This design was run with modified .lib files in place of the original ASAP7 PDK's. Gate delays, capacitances and power were changed (see the excerpt below), so these are not the results of the original ASAP7. The PDK's .lef, .gds and wire RC files are unchanged.

<file path="config.mk">
export PLATFORM = asap7
export DESIGN_NAME = codec_tx
export DESIGN_NICKNAME = d
export VERILOG_FILES = /design/src/rtl/codec_tx.sv
export SDC_FILE = /design/constraint.sdc
export NUM_CORES = 1
export LEC_CHECK = 0
export BUFFER_PORTS_ARGS = -buffer_cell BUFx2_ASAP7_75t_R
export CAP_MARGIN = 20
export CORE_MARGIN = 1
export CORE_UTILIZATION = 54
export CORNER = TC
export CTS_CLUSTER_DIAMETER = 10
export DETAILED_ROUTE_END_ITERATION = 10
export PLACE_DENSITY = 0.8
export SLEW_MARGIN = 25
export SYNTH_ARGS = -nofsm -noshare
export SYNTH_HDL_FRONTEND = slang
export SYNTH_SLANG_ARGS = --single-unit
export TC_NLDM_LIB_FILES = /design/modified/asap7sc7p5t_AO_RVT_TT_nldm_211120.lib /design/modified/asap7sc7p5t_INVBUF_RVT_TT_nldm_220122.lib /design/modified/asap7sc7p5t_OA_RVT_TT_nldm_211120.lib /design/modified/asap7sc7p5t_SIMPLE_RVT_TT_nldm_211120.lib /design/modified/asap7sc7p5t_SEQ_RVT_TT_nldm_220123.lib
</file>
<file path="constraint.sdc">
# times in ps, capacitances in fF
create_clock -name clk -period 218 [get_ports clk]
set_input_delay 32.7 -clock clk [delete_from_list [all_inputs] [get_ports clk]]
set_output_delay 32.7 -clock clk [all_outputs]
set_load 3 [all_outputs]
</file>
<file path="src/rtl/codec_tx.sv">
// I2S transmitter for the equalizer output: derives MCLK/SCLK/LRclk from a free-running
// counter and serialises the held left/right samples MSB-first with the one-bit I2S delay.
module codec_tx (
    input  logic        clk,
    input  logic        rst_n,
    input  logic [15:0] lft_smpl,
    input  logic [15:0] rht_smpl,
    input  logic        wrt_smpl,
    input  logic        clr_undr,
    output logic        MCLK,
    output logic        SCLK,
    output logic        LRclk,
    output logic        SDout,
    output logic        frm_strt,
    output logic        underrun,
    output logic        running
);

    typedef enum logic {
        IDLE = 1'b0,
        RUN  = 1'b1
    } state_t;

    state_t      state_reg, state_next;
    logic [9:0]  cnt_reg, cnt_next;
    logic [31:0] shft_reg, shft_next;
    logic [15:0] lft_hold_reg, lft_hold_next;
    logic [15:0] rht_hold_reg, rht_hold_next;
    logic        fresh_reg, fresh_next;
    logic        underrun_reg, underrun_next;
    logic        sdout_reg, sdout_next;

    logic        shift_ev;
    logic        load_ev;
    logic        do_load;

    assign shift_ev = (cnt_reg[4:0] == 5'h1F);
    assign load_ev  = (cnt_reg == 10'h01F);
    // In IDLE a load only happens once a sample is waiting; in RUN every frame reloads.
    assign do_load  = load_ev && ((state_reg == RUN) || fresh_reg);

    always_ff @(posedge clk) begin
        if (!rst_n) begin
            state_reg    <= IDLE;
            cnt_reg      <= 10'd0;
            shft_reg     <= 32'd0;
            lft_hold_reg <= 16'd0;
            rht_hold_reg <= 16'd0;
            fresh_reg    <= 1'b0;
            underrun_reg <= 1'b0;
            sdout_reg    <= 1'b0;
        end else begin
            state_reg    <= state_next;
            cnt_reg      <= cnt_next;
            shft_reg     <= shft_next;
            lft_hold_reg <= lft_hold_next;
            rht_hold_reg <= rht_hold_next;
            fresh_reg    <= fresh_next;
            underrun_reg <= underrun_next;
            sdout_reg    <= sdout_next;
        end
    end

    always_comb begin
        state_next    = state_reg;
        cnt_next      = cnt_reg + 10'd1;
        shft_next     = shft_reg;
        lft_hold_next = lft_hold_reg;
        rht_hold_next = rht_hold_reg;
        fresh_next    = fresh_reg;
        underrun_next = underrun_reg;
        sdout_next    = sdout_reg;

        if (clr_undr) begin
            underrun_next = 1'b0;
        end

        if (do_load) begin
            sdout_next = lft_hold_reg[15];
            shft_next  = {lft_hold_reg[14:0], rht_hold_reg, 1'b0};
            fresh_next = 1'b0;
            state_next = RUN;
            if ((state_reg == RUN) && !fresh_reg) begin
                underrun_next = 1'b1;
            end
        end else if (shift_ev && (state_reg == RUN)) begin
            sdout_next = shft_reg[31];
            shft_next  = {shft_reg[30:0], 1'b0};
        end

        // Capture comes last so a coincident load sends the old pair and the new one stays fresh.
        if (wrt_smpl) begin
            lft_hold_next = lft_smpl;
            rht_hold_next = rht_smpl;
            fresh_next    = 1'b1;
        end
    end

    assign MCLK     = cnt_reg[1];
    assign SCLK     = cnt_reg[4];
    assign LRclk    = cnt_reg[9];
    assign frm_strt = (cnt_reg == 10'h3FF);
    assign SDout    = sdout_reg;
    assign underrun = underrun_reg;
    assign running  = (state_reg == RUN);

endmodule
</file>
<file path="asap7_excerpts/config.mk">
# From asap7/config.mk (excerpt)
# A value set with ?= is a default, which the design's own settings replace.
export DONT_USE_CELLS          = *x1p*_ASAP7* *xp*_ASAP7*
export DONT_USE_CELLS          += SDF* ICG*
export MIN_ROUTING_LAYER       ?= M2
export MIN_CLK_ROUTING_LAYER   ?= M4
export MAX_ROUTING_LAYER       ?= M7
</file>
<file path="asap7_excerpts/tech.lef">
# From asap7/lef/asap7_tech_1x_201209.lef (excerpt)
LAYER M1
  TYPE ROUTING ;
  DIRECTION VERTICAL ;
  PITCH 0.036 ;
  WIDTH 0.018 ;
END M1
LAYER M2
  TYPE ROUTING ;
  DIRECTION HORIZONTAL ;
  WIDTH 0.018 ;
  PITCH 0.045 0.036 ;
END M2
LAYER M3
  TYPE ROUTING ;
  DIRECTION VERTICAL ;
  PITCH 0.036 ;
  WIDTH 0.018 ;
END M3
LAYER M4
  TYPE ROUTING ;
  DIRECTION HORIZONTAL ;
  PITCH 0.048 ;
  WIDTH 0.024 ;
END M4
LAYER M5
  TYPE ROUTING ;
  DIRECTION VERTICAL ;
  PITCH 0.048 ;
  WIDTH 0.024 ;
END M5
LAYER M6
  TYPE ROUTING ;
  DIRECTION HORIZONTAL ;
  PITCH 0.064 ;
  WIDTH 0.032 ;
END M6
LAYER M7
  TYPE ROUTING ;
  DIRECTION VERTICAL ;
  PITCH 0.064 ;
  WIDTH 0.032 ;
  TYPE ROUTING ;
  DIRECTION VERTICAL ;
END M7
# From asap7/lef/asap7sc7p5t_28_R_1x_220121a.lef (excerpt)
SITE asap7sc7p5t
  CLASS CORE ;
  SIZE 0.054 BY 0.270 ;
END asap7sc7p5t
</file>
<file path="asap7_excerpts/setRC.tcl">
# From asap7/setRC.tcl (excerpt)
# Resistance in kohm and capacitance in fF, per um of wire. Final timing uses extracted values instead.
set_layer_rc -layer M2 -resistance 4.62311E-02 -capacitance 1.84542E-01
set_layer_rc -layer M3 -resistance 3.63251E-02 -capacitance 1.53955E-01
set_layer_rc -layer M4 -resistance 2.03083E-02 -capacitance 1.89434E-01
set_layer_rc -layer M5 -resistance 1.93005E-02 -capacitance 1.71593E-01
set_layer_rc -layer M6 -resistance 1.18619E-02 -capacitance 1.76146E-01
set_layer_rc -layer M7 -resistance 1.25311E-02 -capacitance 1.47030E-01
set_wire_rc -signal -resistance 3.23151E-02 -capacitance 1.73323E-01
set_wire_rc -clock -resistance 5.13971E-02 -capacitance 1.44549E-01
</file>
<file path="asap7_excerpts/modified/cells.lib">
/* modified .lib (not the original values) */
/* An excerpt, not the whole library; the values are the modified ones that the flow read. It holds,
   for a selection of cell families, the type with the most instances after synthesis (run 1). Some
   cells of the worst setup path after layout (run 1) are included. Some of that path's arcs have
   their delay table, with only the index points near the path's slews and loads. Further tables are
   examples, with their first few index points only. Units and nominal conditions, the same in each
   file, are given once. Other cells, attributes and tables are omitted. */
/* /design/modified/asap7sc7p5t_AO_RVT_TT_nldm_211120.lib (modified) */
library (asap7sc7p5t_AO_RVT_TT_nldm_211120) {
  delay_model : table_lookup;
  capacitive_load_unit (1,ff);
  leakage_power_unit : "1pW";
  time_unit : "1ps";
  voltage_unit : "1V";
  nom_voltage : 0.7;
  lu_table_template (delay_template_7x7_x1) {
    variable_1 : input_net_transition;
    variable_2 : total_output_net_capacitance;
  }
  power_lut_template (power_template_7x7_x1) {
    variable_1 : input_transition_time;
    variable_2 : total_output_net_capacitance;
  }
  cell (AOI21x1_ASAP7_75t_R) {
    area : 0.11664;
    leakage_power () {
      value : 46.9748;
    }
    pin (Y) {
      direction : output;
      function : "(!A1 * !B) + (!A2 * !B)";
      timing () {
        related_pin : "A1";
        timing_sense : negative_unate;
        timing_type : combinational;
        cell_rise (delay_template_7x7_x1) {
          index_1 ("5, 10");
          index_2 ("0.36, 0.72, 1.44");
          values ( \
            "6.00351, 7.12625, 9.28356", \
            "6.91989, 8.03197, 10.2022" \
          );
        }
      }
      internal_power () {
        related_pin : "B";
        when : "(!A1 * !A2)";
        rise_power (power_template_7x7_x1) {
          index_1 ("5, 10, 20");
          index_2 ("0.36, 0.72");
          values ( \
            "0.34751, 0.352917", \
            "0.339639, 0.346365", \
            "0.339281, 0.339197" \
          );
        }
      }
    }
    pin (A1) {
      direction : input;
      capacitance : 1.02352;
    }
    pin (A2) {
      direction : input;
      capacitance : 0.886226;
    }
    pin (B) {
      direction : input;
      capacitance : 1.04362;
    }
  }
}
/* /design/modified/asap7sc7p5t_INVBUF_RVT_TT_nldm_220122.lib (modified) */
library (asap7sc7p5t_INVBUF_RVT_TT_nldm_211120) {
  lu_table_template (delay_template_7x7_x1) {
    variable_1 : input_net_transition;
    variable_2 : total_output_net_capacitance;
  }
  power_lut_template (power_template_7x7_x1) {
    variable_1 : input_transition_time;
    variable_2 : total_output_net_capacitance;
  }
  cell (BUFx2_ASAP7_75t_R) {
    area : 0.0729;
    leakage_power () {
      value : 79.1271;
    }
    pin (Y) {
      direction : output;
      function : "A";
      internal_power () {
        related_pin : "A";
        rise_power (power_template_7x7_x1) {
          index_1 ("5, 10");
          index_2 ("1.44, 2.88, 5.76");
          values ( \
            "0.227669, 0.238556, 0.248388", \
            "0.222894, 0.232877, 0.244011" \
          );
        }
      }
    }
    pin (A) {
      direction : input;
      capacitance : 0.55565;
    }
  }
  cell (BUFx6f_ASAP7_75t_R) {
    area : 0.1458;
    pin (Y) {
      direction : output;
      function : "A";
      timing () {
        related_pin : "A";
        timing_sense : positive_unate;
        timing_type : combinational;
        cell_rise (delay_template_7x7_x1) {
          index_1 ("10, 20");
          index_2 ("2.88, 5.76, 11.52");
          values ( \
            "19.8681, 22.792, 27.9449", \
            "23.8679, 26.78, 31.9115" \
          );
        }
      }
    }
    pin (A) {
      direction : input;
      capacitance : 1.25098;
    }
  }
  cell (INVx1_ASAP7_75t_R) {
    area : 0.04374;
    leakage_power () {
      value : 21.4867;
    }
    pin (Y) {
      direction : output;
      function : "!A";
      timing () {
        related_pin : "A";
        timing_sense : negative_unate;
        timing_type : combinational;
        cell_rise (delay_template_7x7_x1) {
          index_1 ("5, 10, 20");
          index_2 ("0.72, 1.44");
          values ( \
            "6.14736, 8.75871", \
            "7.74243, 10.3382", \
            "10.3179, 13.5891" \
          );
        }
      }
    }
    pin (A) {
      direction : input;
      capacitance : 0.551736;
    }
  }
}
/* /design/modified/asap7sc7p5t_OA_RVT_TT_nldm_211120.lib (modified) */
library (asap7sc7p5t_OA_RVT_TT_nldm_211120) {
  lu_table_template (delay_template_7x7_x1) {
    variable_1 : input_net_transition;
    variable_2 : total_output_net_capacitance;
  }
  cell (OA211x2_ASAP7_75t_R) {
    area : 0.11664;
    leakage_power () {
      value : 99.821;
    }
    pin (Y) {
      direction : output;
      function : "(A1 * B * C) + (A2 * B * C)";
      timing () {
        related_pin : "A1";
        timing_sense : positive_unate;
        timing_type : combinational;
        cell_rise (delay_template_7x7_x1) {
          index_1 ("5, 10, 20");
          index_2 ("1.44, 2.88, 5.76");
          values ( \
            "18.4949, 21.4383, 26.3526", \
            "19.4855, 22.4326, 27.341", \
            "21.6615, 24.5979, 29.4918" \
          );
        }
      }
    }
    pin (A1) {
      direction : input;
      capacitance : 0.405116;
    }
    pin (A2) {
      direction : input;
      capacitance : 0.429034;
    }
    pin (B) {
      direction : input;
      capacitance : 0.326864;
    }
    pin (C) {
      direction : input;
      capacitance : 0.335697;
    }
  }
}
/* /design/modified/asap7sc7p5t_SIMPLE_RVT_TT_nldm_211120.lib (modified) */
library (asap7sc7p5t_SIMPLE_RVT_TT_nldm_211120) {
  lu_table_template (delay_template_7x7_x1) {
    variable_1 : input_net_transition;
    variable_2 : total_output_net_capacitance;
  }
  cell (AND2x2_ASAP7_75t_R) {
    area : 0.08748;
    leakage_power () {
      value : 68.9016;
    }
    pin (Y) {
      direction : output;
      function : "(A * B)";
      timing () {
        related_pin : "A";
        timing_sense : positive_unate;
        timing_type : combinational;
        cell_rise (delay_template_7x7_x1) {
          index_1 ("5, 10");
          index_2 ("1.44, 2.88");
          values ( \
            "17.8557, 21.1482", \
            "18.9687, 22.2513" \
          );
        }
      }
    }
    pin (A) {
      direction : input;
      capacitance : 0.502659;
    }
    pin (B) {
      direction : input;
      capacitance : 0.547375;
    }
  }
  cell (NAND2x1_ASAP7_75t_R) {
    area : 0.08748;
    leakage_power () {
      value : 49.2672;
    }
    pin (Y) {
      direction : output;
      function : "(!A) + (!B)";
      timing () {
        related_pin : "A";
        timing_sense : negative_unate;
        timing_type : combinational;
        cell_rise (delay_template_7x7_x1) {
          index_1 ("5, 10, 20");
          index_2 ("0.72, 1.44");
          values ( \
            "9.75447, 12.5408", \
            "11.3669, 14.2448", \
            "14.8057, 17.6292" \
          );
        }
      }
    }
    pin (A) {
      direction : input;
      capacitance : 0.841656;
    }
    pin (B) {
      direction : input;
      capacitance : 0.841781;
    }
  }
  cell (NOR2x1_ASAP7_75t_R) {
    area : 0.08748;
    leakage_power () {
      value : 48.4171;
    }
    pin (Y) {
      direction : output;
      function : "(!A * !B)";
      timing () {
        related_pin : "B";
        timing_sense : negative_unate;
        timing_type : combinational;
        cell_rise (delay_template_7x7_x1) {
          index_1 ("5, 10, 20");
          index_2 ("0.72, 1.44");
          values ( \
            "6.16495, 8.37218", \
            "7.28509, 9.54705", \
            "9.20843, 11.8689" \
          );
        }
      }
    }
    pin (A) {
      direction : input;
      capacitance : 0.710966;
    }
    pin (B) {
      direction : input;
      capacitance : 0.722198;
    }
  }
  cell (OR5x1_ASAP7_75t_R) {
    area : 0.11664;
    leakage_power () {
      value : 44.5568;
    }
    pin (Y) {
      direction : output;
      function : "(A) + (B) + (C) + (D) + (E)";
      timing () {
        related_pin : "A";
        timing_sense : positive_unate;
        timing_type : combinational;
        cell_fall (delay_template_7x7_x1) {
          index_1 ("5, 10, 20, 40");
          index_2 ("1.44, 2.88");
          values ( \
            "30.1877, 35.4979", \
            "30.7563, 36.0632", \
            "32.2729, 37.5725", \
            "36.0895, 41.3717" \
          );
        }
      }
    }
    pin (A) {
      direction : input;
      capacitance : 0.371996;
    }
    pin (B) {
      direction : input;
      capacitance : 0.33816;
    }
    pin (C) {
      direction : input;
      capacitance : 0.336964;
    }
    pin (D) {
      direction : input;
      capacitance : 0.337418;
    }
    pin (E) {
      direction : input;
      capacitance : 0.36428;
    }
  }
  cell (XOR2x2_ASAP7_75t_R) {
    area : 0.16038;
    leakage_power () {
      value : 95.718;
    }
    pin (Y) {
      direction : output;
      function : "(A * !B) + (!A * B)";
      timing () {
        related_pin : "A";
        timing_sense : positive_unate;
        timing_type : combinational;
        when : "!B";
        cell_rise (delay_template_7x7_x1) {
          index_1 ("5, 10, 20");
          index_2 ("1.44, 2.88, 5.76");
          values ( \
            "22.3974, 26.1959, 32.7059", \
            "23.5703, 27.3662, 33.8761", \
            "25.7451, 29.5233, 36.0105" \
          );
        }
      }
    }
    pin (A) {
      direction : input;
      capacitance : 0.727461;
    }
    pin (B) {
      direction : input;
      capacitance : 0.767904;
    }
  }
}
/* /design/modified/asap7sc7p5t_SEQ_RVT_TT_nldm_220123.lib (modified) */
library (asap7sc7p5t_SEQ_RVT_TT_nldm_220123) {
  lu_table_template (delay_template_7x7) {
    variable_1 : input_net_transition;
    variable_2 : total_output_net_capacitance;
  }
  power_lut_template (passive_power_template_7x1) {
    variable_1 : input_transition_time;
  }
  cell (DFFHQNx1_ASAP7_75t_R) {
    area : 0.2916;
    leakage_power () {
      value : 94.1922;
    }
    pin (QN) {
      direction : output;
      function : "IQN";
      timing () {
        related_pin : "CLK";
        timing_sense : non_unate;
        timing_type : rising_edge;
        cell_fall (delay_template_7x7) {
          index_1 ("20, 40, 80");
          index_2 ("0.72, 1.44");
          values ( \
            "50.9108, 56.1958", \
            "56.6047, 61.8816", \
            "64.3897, 69.6955" \
          );
        }
      }
    }
    pin (CLK) {
      direction : input;
      capacitance : 0.327568;
      internal_power () {
        when : "(!D * !QN)";
        fall_power (passive_power_template_7x1) {
          index_1 ("5, 10, 20");
          values ( \
            "0.981261, 0.975393, 0.965305" \
          );
        }
      }
    }
    pin (D) {
      direction : input;
      capacitance : 0.385587;
    }
    ff (IQN,IQNN) {
      clocked_on : "CLK";
      next_state : "!D";
    }
  }
}
</file>
The following results are with the modified .lib, not the original.
Word-level counts from Yosys, hierarchy flattened
Cells that the tools add are included.

Add/subtract/negate cells: 1. Equality and inequality tests: 3. Mux-type cells: 9. Reductions and logical operators: 7.

Operators by type and width (number): $mux 32 (2); $add 10x1->10 const B (1); $eq 10x10->1 const B (1); $eq 10x5->1 const B (1); $mux 1 (7); $eq 5x5->1 const B (1); $reduce_bool 2->1 (2); $logic_and 1x1->1 (3); $logic_not 1->1 (1); $logic_or 1x1->1 (1).

Register bits: 77. Input bits: 36. Word-level logic and storage cells: 28.

Logic depth before layout (Yosys ltp)
Gate-level depths: netlist (run 1).

Word-level depth: 4. Mapped depth: 7. Depth with buffers taken out: 4.

Worst setup path after synthesis (run 1)
Ideal clock, no wire load.

Path kind: flip-flop to flip-flop. Start point: reg cnt_reg[9]. End point: reg sdout_reg (netlist: SDout). Setup time: 21.0 ps. Data arrival time: 220.5 ps. Required time: 197.0 ps. Setup slack: -23.6 ps. Stages on the path, launching flop included: 8. Buffers on the path: 3. Cell sequence: DFFHQNx1 > AND4x1 > BUFx6f > AND3x2 > BUFx12f > BUFx12f > AOI21x1 > OAI22x1.

Cells in the longest elaborated chain, start to end: 3. Elaborated cells on any way between the ends: 4. Those cells by class: eq/ne (1); mux (1); reduce/logical (2).

RTL lines: start, declared (line 25) `logic [9:0] cnt_reg, cnt_next;`; start signal, assigned (line 54) `cnt_reg <= cnt_next;`; $eq 10x5->1 * (line 38) `assign load_ev = (cnt_reg == 10'h01F);`; $logic_and 1x1->1 * (line 40) `assign do_load = load_ev && ((state_reg == RUN) || fresh_reg);`; $mux 1 or $reduce_bool 2->1 (tied branches); end signal, assigned (line 60) `sdout_reg <= sdout_next;`; end, declared (line 31) `logic sdout_reg, sdout_next;`.

Mark *: on every way between the ends. The rest lies on a longest branch, timed or not. A chain may end at the register's enable or synchronous reset.

Worst setup path in the final report (run 1)
Start point: reg cnt_reg[4]. End point: out frm_strt.

Cells in the longest elaborated chain, start to end: 1.

RTL lines: $eq 10x10->1 (line 102) `assign frm_strt = (cnt_reg == 10'h3FF);`; end, declared (line 14) `output logic frm_strt,`.

Every way passes these cells.

The excerpt's cells in the synthesized netlist (run 1)
Instances and area: DFFHQNx1 (number 77, total area 22.453 sq um); INVx1 (number 71, total area 3.106 sq um); BUFx2 (number 57, total area 4.155 sq um); NAND2x1 (number 35, total area 3.062 sq um); AOI21x1 (number 33, total area 3.849 sq um); OA211x2 (number 32, total area 3.732 sq um); AND2x2 (number 6, total area 0.525 sq um); BUFx6f (number 4, total area 0.583 sq um); XOR2x2 (number 3, total area 0.481 sq um); NOR2x1 (number 3, total area 0.262 sq um); OR5x1 (number 2, total area 0.233 sq um); types not in the excerpt (18) (number 94, total area 13.968 sq um); total (number 417, total area 56.410 sq um).

Cell delays on the worst setup path of the routed design (run 1)
Extracted parasitics: loads include the wires, and delays are computed at the effective capacitance, not at the whole load.

Path kind: flip-flop to output port. Launch clock arrival: 77.4 ps.

Arc by arc: DFFHQNx1 (arc CLK to QN, edges rise to fall, wire delay to the input 0.0 ps, input slew 35.6 ps, fanout 2, load 1.43 fF, arc delay 60.5 ps); OR5x1 (arc E to Y, edges fall to fall, wire delay to the input 0.2 ps, input slew 25.1 ps, fanout 3, load 1.73 fF, arc delay 40.3 ps); OR5x1 (arc A to Y, edges fall to fall, wire delay to the input 0.2 ps, input slew 17.6 ps, fanout 2, load 1.59 fF, arc delay 32.4 ps); NOR2x1 (arc B to Y, edges fall to rise, wire delay to the input 0.2 ps, input slew 16.9 ps, fanout 1, load 1.34 fF, arc delay 10.7 ps); BUFx6f (arc A to Y, edges rise to rise, wire delay to the input 0.1 ps, input slew 13.4 ps, fanout 1, load 3.15 fF, arc delay 21.4 ps).

Data arrival time: 243.6 ps. Required time: 185.3 ps. Setup slack: -58.3 ps.

The following results are with the modified .lib, not the original.
==> summary.md, run 1 <==
| Metric | Value |
|---|---|
| Avg WL per Cell | 1.610 microns |
| Diodes inserted | 0 |
| Failing checks | negative setup slack |
| Layout cell share with drive strength beyond 1 | 0.3795 |
| Vias in the first global route | 3601 |
| Routed wire length | 887 microns |
| Root Buffer | BUFx2 |
| Placed Instances | 484 |
| Fmax | 3.619 GHz |
| Post-layout nets | 508 |
| Largest register FFs | 31 |
| Clock-pin slew on the worst setup and hold paths | 36 ps |
| Post-synthesis compound-gate area fraction | 0.3339 |
| Sink Count | 77 |
| Setup TNS | -737.7 ps |
| Worst Path Arrival | 244 ps |
| Type of the worst min-delay path | input pin to flip-flop |
| Hold WS | 6.750 ps |
| Distinct cells, synth | 29 |
| Port bufs | 42 |
| CP Capture Type | output pin |
| Slew Limit Headroom | 0.6417 |
| Unrepaired setup endpoints after global routing | true |
| Drt pass-1 iters | 3 |
| Simple-gate share of the synthesized area | 0.09460 |
| Mapped Area | 56.41 sq um |
| Initial Util | 0.5562 |
| Critical path class | flip-flop to output pin |
| Storage element area | 22.45 sq um |
| Share of the synthesized area in the top cell type | 0.3980 |
| Final period utilization | 1.267 |
| Flops & latches, synth | 77 |
| Vias | 3575 |
| Grt total ovfl | 0 |
| Area leader, netlist | DFFHQNx1 |
| DRC | 0 |
| Worst path bufs/invs | 1 |
| Delay-heaviest family, CP | simple AND/OR/NAND/NOR gates |
| Largest net degree at the start of global routing | 47 |
| Critical Path Source Type | flip-flop |
| First-pass GRT wire length | 1530 microns |
| Bufs on Longest Clock Path | 2 |
| Leakage | 0.02779 uW |
| Vias/cell | 6.488 |
| Area of the multi-input gates | 24.84 sq um |
| Syn Inst Count | 417 |
| Top cells by area, synth | DFFHQNx1, AOI211x1, OAI22x1 |
| Clock Skew | 6.934 ps |
| Max Slew Vio Count | 0 |
| Area growth syn-to-layout | 15.38% |
| Final Hold Viols | 0 |
| Power Dens Cells | 17380 nW/um^2 |
| Die Width | 12.22 microns |
| TritonCTS clock tree | done |
| Post-Syn Nets | 453 |
| Core Util, Final | 0.6417 |
| Later-pin clock latency in the skew report | 78 ps |
| DP HPWL | 556.2 microns |
| Num ports | 43 |
| Post-synth top cells | DFFHQNx1, INVx1, BUFx2, NAND2x1, AOI21x1 |
| Post-synthesis sequential area ratio | 0.3980 |
| Crit-path slowest cell | DFFHQNx1 |
| Syn avg cell area | 0.1353 sq um |
| Tmin final | 276.3 ps |
| Xor/xnor share of the synthesized area | 0.008529 |
| Peak supply drop | 6.145 mV |
| Fin worst setup slack | -58.31 ps |
| Prevailing post-synth register cell | DFFHQNx1 |
| Synth Warn # | 1 |
| Die Area | 149.3 sq um |
| Rows | 37 |
| Top-count cell post-synth | DFFHQNx1 |
| Post-route ant nets | 0 |
| Ys async rst share | 0 |
| Crit-path max FO | 3 |
| Data required, critical path | 185 ps |
| Die height | 12.22 microns |
| Num CTS Buffers | 9 |
| Gpl congestion | 0.5317 |
| Layout Cells excl Fill | 551 |
| Max_cap viols | 0 |
| Worst path most repeated cell | OR5x1 |
| Largest family of logic cells by synthesized area | compound AO/OA/AOI/OAI gates |
| Worst path cell trace | OR5x1 -> OR5x1 -> NOR2x1 -> BUFx6f |
| Endpoints failing setup | 38 |
| Status | finished, violations left |
| Adder-Cell Fraction of Synth Area | 0 |
| CORE AREA | 101.4 sq um |
| DR iter-0 viols | 101 |
| Htree depth | 3 |
| Worst Tran Pin Value | 114.6 ps |
| Crit path largest cell delay | 61 ps |
| # fillers | 496 |
| All-Layer GR Usage | 0.07600 |
==> power by group <==
part	switching (uW)	internal (uW)	leakage, uW
registers	3.93	732	0.00703
clock network	112	153	0.00106
logic	49.7	81.2	0.0197
==> worst min-delay path, cell delays in order <==
cell and delay [ps]:
BUFx2 21, BUFx6f 35, OAI21x1 9, AOI21x1 5
==> final timing paths <==
path	from	end	slack (ps)	cells after the start
max	cnt_reg[4]	frm_strt	-58	4
min	rst_n	cnt_reg[9]	7	4
max reg2reg	cnt_reg[9]	running	-25	6
min reg2reg	shft_reg[29]	shft_reg[29]	47	1
==> cell type report <==
type,instances,area share
inverter,72,0.04951
multi-input combinational,199,0.3817
clock inverter,1,0.0006720
sequential,77,0.3450
tap,74,0.03315
clock buffer,15,0.02352
timing repair buffer,113,0.1664
==> metrics by stage <==
step | cell area (sq um) | total power (uW) | setup slack (ps)
after floorplan | 56.69 | 867.8 | -17.49
after global placement | 57.81 | 866.2 | 11.88
after detailed placement | 57.81 | 866.9 | 10.39
after CTS | 63.16 | 1121 | -61.67
after global routing | 65.09 | 1153 | -68.09
final | 65.09 | 1131 | -58.31
==> cell families after synthesis <==
| family | count (synthesis) |
|---|---|
| buffers and inverters | 141 |
| AO/OA/AOI/OAI | 137 |
| flip-flops | 77 |
| AND/OR/NAND/NOR | 59 |
| XOR/XNOR | 3 |
==> layout by cell type (no fill, tap or decap), drive strengths merged <==
cell and n:
AOI211 31, NOR3 1, AND3 7, OAI22 31, BUF 128, XOR2 3
AO32 1, OA31 1, AND4 1, DFFHQN 77, OA21 1, AO31 1
OA211 32, AND2 6, OR2 1, AOI21 33, OAI21 4, AO21 2
OR5 2, NAND2 35, INV 73, OR3 2, NOR2 3, OR4 1
==> metal layers <==
metal | share of wire | track usage | wire length (microns) | vias up
M6 | 0.0023 | 0 | 2 | 0
M3 | 0.48 | 0.1460 | 424 | 133
M2 | 0.41 | 0.1740 | 365 | 1928
M5 | 0.034 | 0.02930 | 30 | 2
M7 | 0 | 0 | 0 | -
M1 | - | - | - | 1478
M4 | 0.072 | 0.02352 | 64 | 34
==> repair_timing <==
| action | CTS | global route |
|---|---|---|
| setup endpoints to repair | 5 | 38 |
| gates resized for setup | 20 | 23 |
| hold endpoints to repair | 33 | 1 |
| cloned | 0 | 4 |
| setup buffers | 10 | 4 |
| pin swaps | 2 | 2 |
| hold buffers | 33 | 1 |
Power figures use the tool's default switching activity.
==> run 2: changes to the inputs <==
CORE_UTILIZATION = 55   (was 54)
PLACE_DENSITY = 0.79   (was 0.8)
clock period = 350 ps   (was 218 ps; I/O delays follow)
The following results are with the modified .lib, not the original.
==> run 2 against run 1 <==
  * Hold slack gained 2.3 ps
  * Utilization decreased by 6.8 points
  * Non-clock buffer count fell by 59
  * Sequential share of layout area is 4.3 points higher
  * Die area shrank 1.5%
  * The flow now finishes without violations
  * Cell area down 11%
==> summary.md, run 2 (same netlist as run 1, synthesis figures left out) <==
| Metric | Value |
|---|---|
| Endpoints failing setup | 0 |
| CORE AREA | 100.9 sq um |
| Area growth syn-to-layout | 2.636% |
| Initial Util | 0.5592 |
| Num CTS Buffers | 9 |
| Tmin final | 335.7 ps |
| Vias/cell | 6.564 |
| Design Area, Final | 57.90 sq um |
| M4 wire length | 52 microns |
| Vias in the first global route | 3269 |
| Peak supply drop | 3.215 mV |
| First-pass GRT wire length | 1410 microns |
| Reg2reg setup slack | 79 ps |
| Clock power share | 0.192 |
| Critical path class | flip-flop to output pin |
| Max_cap viols | 0 |
| Layout cell share with drive strength beyond 1 | 0.2710 |
| TritonCTS clock tree | done |
| Later-pin clock latency in the skew report | 77 ps |
| Post-route ant nets | 0 |
| Max Slew Vio Count | 0 |
| Gpl congestion | 0.5249 |
| Vias | 3223 |
| Largest register FFs | 31 |
| Hold WS | 9.035 ps |
| Post-Place Cell Area | 56.60 sq um |
| Leakage | 0.02096 uW |
| Internal Power | 545.1 uW |
| Die height | 12.13 microns |
| Crit path largest cell delay | 72 ps |
| WL M2 | 351 microns |
| Die Area | 147.1 sq um |
| DRC | 0 |
| Htree depth | 3 |
| Data required, critical path | 298 ps |
| Worst path cell trace | OR5x1 -> OR5x1 -> NOR2x1 -> BUFx2 |
| Worst path most repeated cell | OR5x1 |
| Diodes inserted | 0 |
| Hold Path Sink | rht_hold_reg[4] |
| Die Width | 12.13 microns |
| Drt pass-1 iters | 3 |
| Clock Skew | 6.691 ps |
| Clock-pin slew on the worst setup and hold paths | 35 ps |
| Sw Share | 0.1483 |
| Net switching power | 94.91 uW |
| DR iter-0 viols | 70 |
| Worst Path Arrival | 283 ps |
| Unrepaired setup endpoints after global routing | false |
| DP HPWL | 538.7 microns |
| Critical Path Source Type | flip-flop |
| Port bufs | 42 |
| Bufs on Longest Clock Path | 2 |
| Largest net degree at the start of global routing | 47 |
| Slew Limit Headroom | 0.6285 |
| Status | finished, final reports clean |
| Final period utilization | 0.9591 |
| Crit-path slowest cell | DFFHQNx1 |
| Type of the worst min-delay path | input pin to flip-flop |
| Routed wire length | 801 microns |
| Worst R2R End | shft_reg[3] |
| Avg WL per Cell | 1.631 microns |
| Num ports | 43 |
| Grt total ovfl | 0 |
| CP Capture Type | output pin |
| Sink Count | 77 |
| Post-layout nets | 449 |
| Worst Tran Pin Value | 118.9 ps |
| Most frequent cells in the layout | DFFHQNx1, INVx1, BUFx2 |
| Setup TNS | 0 ps |
| R2R cell count | 6 |
| Commonest non-fill, non-tap cell in the layout | DFFHQNx1 |
| Worst R2R Start | cnt_reg[9] |
| Final Hold Viols | 0 |
| Crit-path max FO | 6 |
| Comb power frac | 0.091 |
| Hold Crit Depth | 4 |
| Root Buffer | BUFx2 |
| M3 wire length | 368 microns |
| All-Layer GR Usage | 0.07130 |
| Hold wc startpoint | rht_smpl[4] |
| Share of power burned in registers | 0.717 |
| Fmax | 2.979 GHz |
| Power Dens Cells | 11050 nW/um^2 |
| Rows | 37 |
==> run 2: worst max-delay path: cells and delay by family (launching register included) <==
family	cells	cell delay [ps]
AND/OR/NAND/NOR	3	104
flip-flops	1	72
buffers and inverters	1	28
==> run 2: worst max-delay path by stage <==
stage,slack [ps],to,cells after the start,startpoint
floorplan,108,SDout,7,cnt_reg[9]
global placement,90,shft_reg[21],5,cnt_reg[9]
detailed placement,87,shft_reg[15],6,cnt_reg[9]
CTS,10,frm_strt,4,cnt_reg[1]
global route,0.9,frm_strt,4,cnt_reg[0]
finish,14,frm_strt,4,cnt_reg[0]
==> run 2: final cells by class <==
cell class,instances,area (sq um)
clock inverter,3,0.1312
timing repair buffer,54,4.330
tap,74,2.158
inverter,72,3.164
fill,525,42.98
sequential,77,22.45
clock buffer,12,1.006
multi-input combinational,199,24.65
==> run 2: routing by layer <==
layer | GRT usage | part of all wire | vias up
M3 | 0.1291 | 0.46 | 101
M1 | - | - | 1359
M7 | 0 | 0 | -
M5 | 0.02946 | 0.035 | 0
M2 | 0.1716 | 0.44 | 1733
M4 | 0.02177 | 0.065 | 30
M6 | 0 | 0 | 0
==> run 2: stage by stage <==
step	instances	util	setup WS [ps]	power, uW
floorplan	417	-	108.4	540.2
global placement	474	0.5611	90.27	535.6
detailed placement	474	0.5611	87.49	536.0
CTS	489	0.5723	10.41	641.4
global route	491	0.5739	0.8891	653.6
finish	491	0.5739	14.31	640.0
==> run 2: power by group through the flow <==
stage                     clock network [uW]  logic [uW]  registers (uW)
final                                    123        58.5             459
after global routing                     133        61.9             459
after CTS                                125        57.7             459
after detailed placement                   0        57.4             479
after global placement                     0        57.1             479
after floorplan                            0        62.0             478
==> run 2: timing repair <==
| item | in CTS | in global routing |
|---|---|---|
| gates resized for setup | 0 | 0 |
| hold buffers | 0 | 1 |
| hold endpoints to repair | 0 | 1 |
| endpoints found under the setup margin | 0 | 1 |
| setup buffers | 0 | 1 |
